--- src/rtl/ctrl_alu_pipe.sv ---
// ----------------------------------------------------------------------------
// ctrl_alu_pipe
//   Pipelined control ALU for the EXEC stage. Resolves jumps and branches
//   (link value, next PC, direction, mispredict) in the first stage. The
//   remaining STAGES-1 stages only delay the result. A valid/ready handshake
//   lets empty stages fill while a later stage stalls. A mispredicting op
//   raises a one-cycle fetch redirect when it first reaches the output
//   stage, and it bumps a saturating mispredict counter.
//
// Ports
//   clk, reset          clock, synchronous active-high reset
//   valid_i / ready_o   op handshake from the control-issue queue
//   tag_i, opcode_i     instruction tag and opcode
//   data1_i, data2_i    source operands
//   immd_i              branch offset in words
//   pc_i                instruction PC
//   predictedTarget_i   predicted target (jump target field in low bits)
//   predictedDir_i      predicted branch direction
//   flush_i             squash every in-flight op
//   valid_o / ready_i   result handshake to writeback / branch recovery
//   tag_o, result_o     result tag and link value
//   nextPC_o            resolved next PC
//   direction_o         resolved direction
//   flags_o             [7] executed [6] link [5] conditional [4] indirect
//                       [3] illegal [2:1] zero [0] mispredict
//   redirect_o          one-cycle mispredict pulse
//   redirectPC_o        fetch redirect target (held between pulses)
//   mispredCnt_o        saturating mispredict count
// ----------------------------------------------------------------------------

`ifndef SIZE_OPCODE_I
`define SIZE_OPCODE_I 6
`endif
`ifndef JUMP
`define JUMP 6'h02
`endif
`ifndef JAL
`define JAL 6'h03
`endif
`ifndef BEQ
`define BEQ 6'h04
`endif
`ifndef BNE
`define BNE 6'h05
`endif
`ifndef BLEZ
`define BLEZ 6'h06
`endif
`ifndef BGTZ
`define BGTZ 6'h07
`endif
`ifndef JR
`define JR 6'h08
`endif
`ifndef JALR
`define JALR 6'h09
`endif
`ifndef BLTZ
`define BLTZ 6'h0A
`endif
`ifndef BGEZ
`define BGEZ 6'h0B
`endif

module ctrl_alu_pipe #(
  parameter int PC_WIDTH     = 32,
  parameter int DATA_WIDTH   = 32,
  parameter int IMM_WIDTH    = 16,
  parameter int TARGET_WIDTH = 26,
  parameter int STAGES       = 2,
  parameter int TAG_WIDTH    = 6,
  parameter int CNT_WIDTH    = 16
) (
  input  logic                      clk,
  input  logic                      reset,
  input  logic                      valid_i,
  output logic                      ready_o,
  input  logic [TAG_WIDTH-1:0]      tag_i,
  input  logic [`SIZE_OPCODE_I-1:0] opcode_i,
  input  logic [DATA_WIDTH-1:0]     data1_i,
  input  logic [DATA_WIDTH-1:0]     data2_i,
  input  logic [IMM_WIDTH-1:0]      immd_i,
  input  logic [PC_WIDTH-1:0]       pc_i,
  input  logic [PC_WIDTH-1:0]       predictedTarget_i,
  input  logic                      predictedDir_i,
  input  logic                      flush_i,
  output logic                      valid_o,
  input  logic                      ready_i,
  output logic [TAG_WIDTH-1:0]      tag_o,
  output logic [PC_WIDTH-1:0]       result_o,
  output logic [PC_WIDTH-1:0]       nextPC_o,
  output logic                      direction_o,
  output logic [7:0]                flags_o,
  output logic                      redirect_o,
  output logic [PC_WIDTH-1:0]       redirectPC_o,
  output logic [CNT_WIDTH-1:0]      mispredCnt_o
);

  // Everything one op carries down the pipe after evaluation.
  typedef struct packed {
    logic [TAG_WIDTH-1:0] tag;
    logic [PC_WIDTH-1:0]  result;
    logic [PC_WIDTH-1:0]  next_pc;
    logic                 direction;
    logic [7:0]           flags;
  } stage_t;

  // --------------------------------------------------------------------------
  // Evaluation (combinational, captured by stage 0)
  // --------------------------------------------------------------------------
  logic [PC_WIDTH-1:0] sign_ex;
  logic [PC_WIDTH-1:0] link_pc;
  logic [PC_WIDTH-1:0] jump_pc;
  logic [PC_WIDTH-1:0] branch_pc;
  logic                is_neg;
  logic                is_zero;
  logic                taken;
  stage_t              ev;

  always_comb begin
    // NOTE: every variable gets a default before the case statements, so
    // no path leaves a value unassigned and no latch is inferred.
    sign_ex   = {{(PC_WIDTH-IMM_WIDTH){immd_i[IMM_WIDTH-1]}}, immd_i} << 2;
    link_pc   = pc_i + PC_WIDTH'(8);
    jump_pc   = {pc_i[PC_WIDTH-1:TARGET_WIDTH+2],
                 predictedTarget_i[TARGET_WIDTH-1:0], 2'b00};
    branch_pc = link_pc + sign_ex;
    is_neg    = data1_i[DATA_WIDTH-1];
    is_zero   = (data1_i == '0);

    taken = 1'b0;
    case (opcode_i)
      `BEQ:    taken = (data1_i == data2_i);
      `BNE:    taken = (data1_i != data2_i);
      `BLEZ:   taken = is_neg || is_zero;
      `BGTZ:   taken = !is_neg && !is_zero;
      `BLTZ:   taken = is_neg;
      `BGEZ:   taken = !is_neg;
      default: taken = 1'b0;
    endcase

    ev          = '0;
    ev.tag      = tag_i;
    ev.flags[7] = 1'b1;
    case (opcode_i)
      `JUMP: begin
        ev.next_pc   = jump_pc;
        ev.direction = 1'b1;
      end
      `JAL: begin
        ev.next_pc   = jump_pc;
        ev.direction = 1'b1;
        ev.result    = link_pc;
        ev.flags[6]  = 1'b1;
      end
      `JR: begin
        ev.next_pc   = data1_i;
        ev.direction = 1'b1;
        ev.flags[4]  = 1'b1;
        ev.flags[0]  = (data1_i != predictedTarget_i);
      end
      `JALR: begin
        ev.next_pc   = data1_i;
        ev.direction = 1'b1;
        ev.result    = link_pc;
        ev.flags[6]  = 1'b1;
        ev.flags[4]  = 1'b1;
        ev.flags[0]  = (data1_i != predictedTarget_i);
      end
      `BEQ, `BNE, `BLEZ, `BGTZ, `BLTZ, `BGEZ: begin
        ev.next_pc   = taken ? branch_pc : link_pc;
        ev.direction = taken;
        ev.flags[5]  = 1'b1;
        // A taken branch still mispredicts if fetch went somewhere else.
        ev.flags[0]  = (taken != predictedDir_i) ||
                       (taken && (branch_pc != predictedTarget_i));
      end
      default: ev.flags[3] = 1'b1;
    endcase
  end

  // --------------------------------------------------------------------------
  // Pipeline control
  // --------------------------------------------------------------------------
  logic [STAGES-1:0] v_q;
  stage_t            d_q  [STAGES];
  logic [STAGES-1:0] in_v;
  stage_t            in_d [STAGES];
  logic [STAGES-1:0] hold;
  logic              stall;

  logic                 redirect_q;
  logic [PC_WIDTH-1:0]  redirect_pc_q;
  logic [CNT_WIDTH-1:0] cnt_q;

  assign stall = v_q[STAGES-1] && !ready_i;

  // A stage holds only if it is occupied and everything after it is blocked;
  // an empty stage keeps accepting, so bubbles squeeze out during a stall.
  always_comb begin : hold_chain
    logic h;
    h    = stall;
    hold = '0;
    hold[STAGES-1] = h;
    for (int k = STAGES - 2; k >= 0; k--) begin
      h       = v_q[k] && h;
      hold[k] = h;
    end
  end

  always_comb begin
    in_v[0] = valid_i;
    in_d[0] = ev;
    for (int k = 1; k < STAGES; k++) begin
      in_v[k] = v_q[k-1];
      in_d[k] = d_q[k-1];
    end
  end

  assign ready_o = !hold[0];

  always_ff @(posedge clk) begin
    if (reset) begin
      // NOTE: the payload registers are reset along with the valids because
      // every data output must read zero straight out of reset.
      v_q <= '0;
      for (int k = 0; k < STAGES; k++) d_q[k] <= '0;
      redirect_q    <= 1'b0;
      redirect_pc_q <= '0;
      cnt_q         <= '0;
    end else begin
      // NOTE: non-blocking assignments throughout, so each stage samples the
      // previous stage's value from before this edge.
      redirect_q <= 1'b0;
      if (flush_i) begin
        v_q <= '0;
      end else begin
        for (int k = 0; k < STAGES; k++) begin
          if (!hold[k]) begin
            v_q[k] <= in_v[k];
            d_q[k] <= in_d[k];
          end
        end
        // Fire only on the edge a mispredicting op enters the output stage,
        // so a stalled op cannot pulse twice.
        if (!hold[STAGES-1] && in_v[STAGES-1] && in_d[STAGES-1].flags[0]) begin
          redirect_q    <= 1'b1;
          redirect_pc_q <= in_d[STAGES-1].next_pc;
          if (cnt_q != '1) cnt_q <= cnt_q + CNT_WIDTH'(1);
        end
      end
    end
  end

  assign valid_o      = v_q[STAGES-1];
  assign tag_o        = d_q[STAGES-1].tag;
  assign result_o     = d_q[STAGES-1].result;
  assign nextPC_o     = d_q[STAGES-1].next_pc;
  assign direction_o  = d_q[STAGES-1].direction;
  assign flags_o      = d_q[STAGES-1].flags;
  assign redirect_o   = redirect_q;
  assign redirectPC_o = redirect_pc_q;
  assign mispredCnt_o = cnt_q;

endmodule

--- config.mk ---
export PLATFORM = asap7
export DESIGN_NAME = ctrl_alu_pipe
export DESIGN_NICKNAME = d
export VERILOG_FILES = /design/src/rtl/ctrl_alu_pipe.sv
export SDC_FILE = /design/constraint.sdc
export NUM_CORES = 1
export LEC_CHECK = 0
export BUFFER_PORTS_ARGS = -buffer_cell BUFx2_ASAP7_75t_R
export CORE_ASPECT_RATIO = 0.9
export CORE_MARGIN = 2
export CORE_UTILIZATION = 51
export CORNER = BC
export CTS_CLUSTER_DIAMETER = 50
export CTS_CLUSTER_SIZE = 14
export DETAILED_ROUTE_END_ITERATION = 12
export PLACE_DENSITY = 0.73
export SLEW_MARGIN = 25
export SYNTH_ARGS = -nofsm -noshare
export SYNTH_HDL_FRONTEND = slang
export SYNTH_SLANG_ARGS = --single-unit
--- constraint.sdc ---
# times in ps, capacitances in fF
create_clock -name clk -period 598 [get_ports clk]
set_input_delay 29.9 -clock clk [delete_from_list [all_inputs] [get_ports clk]]
set_output_delay 29.9 -clock clk [all_outputs]
set_load 1 [all_outputs]
# [Word-level counts from Yosys, hierarchy flattened]
# Memory sizes are Yosys's and may differ from the RTL's.
# Index checks and enable logic that the tools add are counted.
[word_totals] memories=1 ram_bits=158 input_bits=162 latch_bits=0 elab_cells=72 register_bits=51 romBits=0
[classes] bitwise_logic=3 n_lt_le_gt_ge=0 add_sub_neg=3 shift=0 mux=22 n_reduce_logical=22 n_eq_ne=16 multipliers=0 n_div=0
[memory_table] name="d_q" words=2 word_bits=79 rd=2 rd_clocked_by_memory_dff=0 write_ports=2 line_no="186" source="stage_t d_q [STAGES];"
[op_table] op="$mux W79" count=2
[op_table] op="$pmux W33 S3" count=1
[op_table] op="$ne A32 B32 Y1" count=3
[op_table] op="$mux W32" count=2
[op_table] op="$add A32 B32 Y32" count=1
[op_table] op="$add A32 B4 Y32 const B" count=1
[op_table] op="$eq A32 B32 Y1" count=1
[op_table] op="$logic_not A32 Y1" count=1
[op_table] op="$eq A6 B3 Y1 const B" count=4
[op_table] op="$eq A6 B4 Y1 const B" count=4
[op_table] op="$add A16 B1 Y16 const B" count=1
[op_table] op="$ne A16 B16 Y1 const B" count=1
[op_table] op="$mux W1" count=15
[op_table] op="$eq A6 B2 Y1 const B" count=2
[op_table] op="$reduce_or A10 Y1" count=1
[op_table] op="$reduce_or A2 Y1" count=4
[op_table] op="$logic_and A1 B1 Y1" count=6
[op_table] op="$pmux W1 S6" count=1
[op_table] op="$reduce_or A6 Y1" count=1
[op_table] op="$logic_not A1 Y1" count=5
[op_table] op="$reduce_and A3 Y1" count=1
[op_table] op="$logic_or A1 B1 Y1" count=2
[op_table] op="$or A1 B1 Y1" count=2
[op_table] op="$pmux W1 S2" count=1
[op_table] op="other kinds (3)" count=3

# [Depth between registers and ports, before layout]
[logic_depth] word_depth=8 depth_mapped=16 ltp_nobuf=14

# [Least setup slack after synthesis]
# OpenSTA, ideal clock, no wires.
[synth_timing] path_type="in2reg" from="input pc_i[2]" to="memory d_q[0][0] in the netlist's numbering" setup_slack_ps=210.1 setup_ps=7.0 stages=16 arrival_ps=380.9 t_required_ps=591.0 path_cell_list="BUFx2 -> AND2x2 -> FAx1 -> INVx1 -> AO211x2 -> OA211x2 -> NAND3x1 -> AO32x1 -> NAND2x1 -> BUFx2 -> XNOR2x2 -> NAND2x1 -> OR5x1 -> OR5x1 -> OR5x1 -> OA21x2"
[synth_rtl] element="start, declared" line_no="83" source="input logic [PC_WIDTH-1:0] pc_i,"
[synth_rtl] element="end, declared" line_no="186"

==> flow_metrics.py <==
metrics = {
    "run_status": {
        "status": "complete, no violations",
    },
    "detailed_routing": {
        "drcViolationCount": 0,
        "routed_via_density": 8.334,
        "wl_um": 6145,
        "dr_total_vias": 16584,
        "wl_m2_um": 2240,
        "drt_pass1_iterations": 6,
        "wl_m3_um": 2632,
        "detail-route-antenna-nets": 0,
        "routedWlPerCell_um": 3.088,
        "wl_m4_um": 791,
        "drt_iter0_markers": 427,
    },
    "timing": {
        "maxSlewViolCount": 0,
        "period_needed_ps": 447.3,
        "slew_headroom": 0.3134,
        "clock.fmax_mhz": 2236,
        "tightest_slew_ps": 219.7,
        "min_period_over_period": 0.7479,
        "tns_ps": 0,
        "hold_violations": 0,
        "finClkSkew_ps": 9.777,
        "setup_viol": 0,
        "setup_slack_ps": 150.7,
        "rsz0062_at_grt": "false",
    },
    "clock_tree": {
        "cts_hold_buffers": 31,
        "tritoncts": "done",
        "cts_buffers": 18,
        "postCtsSetupBuffers": 0,
        "clockBufferDepth": 3,
        "clock_latency_ps": 69,
        "root_buffer": "BUFx8",
        "clkTransAtPathRegs_ps": 12,
        "post_cts_resized": 0,
        "cts.sinks": 205,
        "htreeDepth": 1,
    },
    "power_and_ir_drop": {
        "power_frac_clock": 0.350,
        "p_switching_uw": 386.0,
        "seqPwrFrac": 0.396,
        "internal_power_uw": 985.2,
        "fin_total_pwr_uw": 1371,
        "powerDensity_mw_per_mm2": 5859,
        "ir_worst_vdd_mv": 3.354,
        "p_sw_frac": 0.2815,
        "p_comb_frac": 0.254,
        "p_leak_uw": 0.1543,
    },
    "critical_path": {
        "startpoint_type": "input port",
        "critPathMaxStageDelay_ps": 82,
        "cp_max_fo": 18,
        "crit_top_cell": "OR5x1",
        "critPathArrivalTime_ps": 505,
        "slowest_stage": "AND4x1",
        "crit_path_end_kind": "flop",
        "cp_cell_sequence": "BUFx2 > BUFx2 > AND4x1 > AND4x1 > XOR2x2 > AO221x1 > OA22x2 > AO22x1 > AO21x1 > AO21x1 > OR5x1 > OR5x1 > OR5x1 > OA21x2",
        "path_class": "in -> reg",
        "cp.required_ps": 656,
    },
    "place": {
        "numPortBuffers": 289,
        "finalWeightedCongestion": 0.6202,
        "place_area_um2": 225.6,
        "post-place-ws_ps": 100.6,
        "dp_hpwl_um": 4994,
    },
    "synth": {
        "synth-main-ff-cell": "DFFHQNx1",
        "syn_area_per_cell_um2": 0.1272,
        "synthCells": 1670,
        "synth_seq_cells": 205,
        "ys_async_sr_fraction": 0,
        "seq_area_frac_synth": 0.2815,
        "yosysUniqueCellTypes": 44,
        "ys_warn_count": 1,
        "syn_area_um2": 212.4,
    },
    "floorplanning": {
        "num_rows": 71,
        "dieArea_um2": 595.8,
        "fp.coreArea_um2": 411.0,
        "start_util": 0.5167,
        "die_h_um": 23.36,
        "fp.dieW_um": 25.51,
        "io_pins": 292,
    },
    "cells_and_area": {
        "nets": 2011,
        "drive_above_1_share": 0.4188,
        "design_area_um2": 234.1,
        "diodes": 0,
        "fillers": 2183,
        "areaGrowthSynthToFinish_pct": 10.22,
    },
    "min_path": {
        "min_path_type": "in -> reg",
    },
    "global_route": {
        "grt_pass1_vias": 14520,
        "grt_max_degree": 66,
        "grt_use_total": 0.1177,
        "grt_pass1_wl_um": 8746,
        "grt_overflow_total": 0,
    },
    "run": {
        "drv_cap": 0,
    },
}
## critical path: cells and delay by family
kind	cells	cell delay [ps]
xor gates and xnor gates	1	45
buffers and inverters	2	37
AOI/OAI and AO/OA	6	142
and+or+nand+nor	5	242
## metrics by stage
step                hold slack, ps  utilization  std cells
CTS                        0.03588       0.5693       1989
floorplan                    32.52            -       1671
detailed placement           35.42       0.5489       1938
global placement             35.15       0.5489       1938
finish                       1.604       0.5695       1990
global route               0.02549       0.5695       1990
## cell families (layout without fill, tap and decap cells)
logic type,after synthesis,after routing,share of synthesized area
buffers and inverters,390,567,0.1057
AOI/OAI and AO/OA,439,439,0.2640
and+or+nand+nor,437,437,0.1999
other,1,2,0.0002060
adders and majority gates,10,10,0.006522
xor gates and xnor gates,188,188,0.1421
DFF,205,205,0.2815
## synthesized netlist by cell type (5+ instances only)
library cell  number  share of area
INVx1            216          0.044
BUFx2            168          0.058
AO32x1            46          0.025
AOI211x1          11         0.0091
AO211x2            6         0.0066
OA21x2            41          0.020
OR4x1             33          0.016
OA211x2           51          0.028
OAI21x1           35          0.019
AO221x1           11         0.0076
MAJx2              9         0.0056
AOI22x1            6         0.0041
AO22x1             8         0.0049
AOI21x1           19          0.010
AND5x1            17         0.0093
NAND3x1           22          0.017
OAI22x1           99          0.068
OR2x2             20         0.0082
NAND2x1           88          0.036
AND2x2            68          0.028
OR3x1             27          0.011
NOR2x1            37          0.015
AO222x2           24          0.020
XNOR2x2          128          0.097
AND4x1            41          0.020
AND3x1            60          0.025
AO31x2             5         0.0055
DFFHQNx1         205           0.28
AO21x1            69          0.028
OR5x1             19          0.010
XOR2x2            58          0.044
## registers in the layout, indices dropped and copies added, names as in the netlist
name	cells
redirectPC_o	32
redirect_o	1
mispredCnt_o	16
v_q	2
d_q	154
## final timing paths
path	startpoint	end	slack (ps)	cells past startpoint
worst min register to register	d_q[0][8]$_SDFFCE_PN0P_	d_q[0][87]$_SDFFCE_PN0P_	26	1
worst max-delay path	pc_i[3]	d_q[0][0]$_SDFFCE_PN0P_	151	14
worst min-delay path	predictedTarget_i[24]	d_q[0][35]$_SDFFCE_PN0P_	2	3
worst max register to register	mispredCnt_o[0]$_SDFFE_PP0P_	mispredCnt_o[11]$_SDFFE_PP0P_	282	11
## routing by layer
layer | GRT usage | share of wire | vias up
M1 | - | - | 6170
M2 | 0.2746 | 0.36 | 8885
M3 | 0.2149 | 0.43 | 1273
M4 | 0.03708 | 0.13 | 248
M5 | 0.05059 | 0.076 | 6
M6 | 0 | 0 | 2
M7 | 0.001614 | 0.0015 | -
## power groups by stage
stage / logic, uW / clock network [uW] / registers, uW
2_1_floorplan: 276 / 0 / 556
3_3_place_gp: 339 / 0 / 557
3_5_place_dp: 341 / 0 / 557
4_1_cts: 346 / 482 / 543
5_1_grt: 359 / 498 / 542
6_report: 349 / 480 / 543
## area by class of cell
type,instances,area [um2],share of cell area
Multi-Input combinational cell,1074,130.2,0.5562
Clock buffer,19,5.774,0.02467
Sequential cell,205,59.78,0.2554
Inverter,216,9.448,0.04037
Tap cell,142,4.141,0.01769
Timing Repair Buffer,331,24.28,0.1037
Clock inverter,1,0.3791,0.001620
Tie cell,2,0.08748,0.0003738
## cells in the final DEF (no fill, tap or decap), types with 15 or more instances in the layout
master and instances:
OAI22x1 99, INVx1 216, NOR2x1 37, OR5x1 19, OR4x1 33, NAND3x1 22
XOR2x2 58, AO222x2 24, AND5x1 17, AOI21x1 19, AND4x1 40, AO32x1 46
AND2x2 68, XNOR2x2 128, NAND2x1 87, OA211x2 51, OA21x2 41, OR2x2 20
AO21x1 68, OAI21x1 35, BUFx16f 15, DFFHQNx1 205, OR3x1 27, BUFx2 321
AND3x1 60
Power figures use the tool's default switching activity.
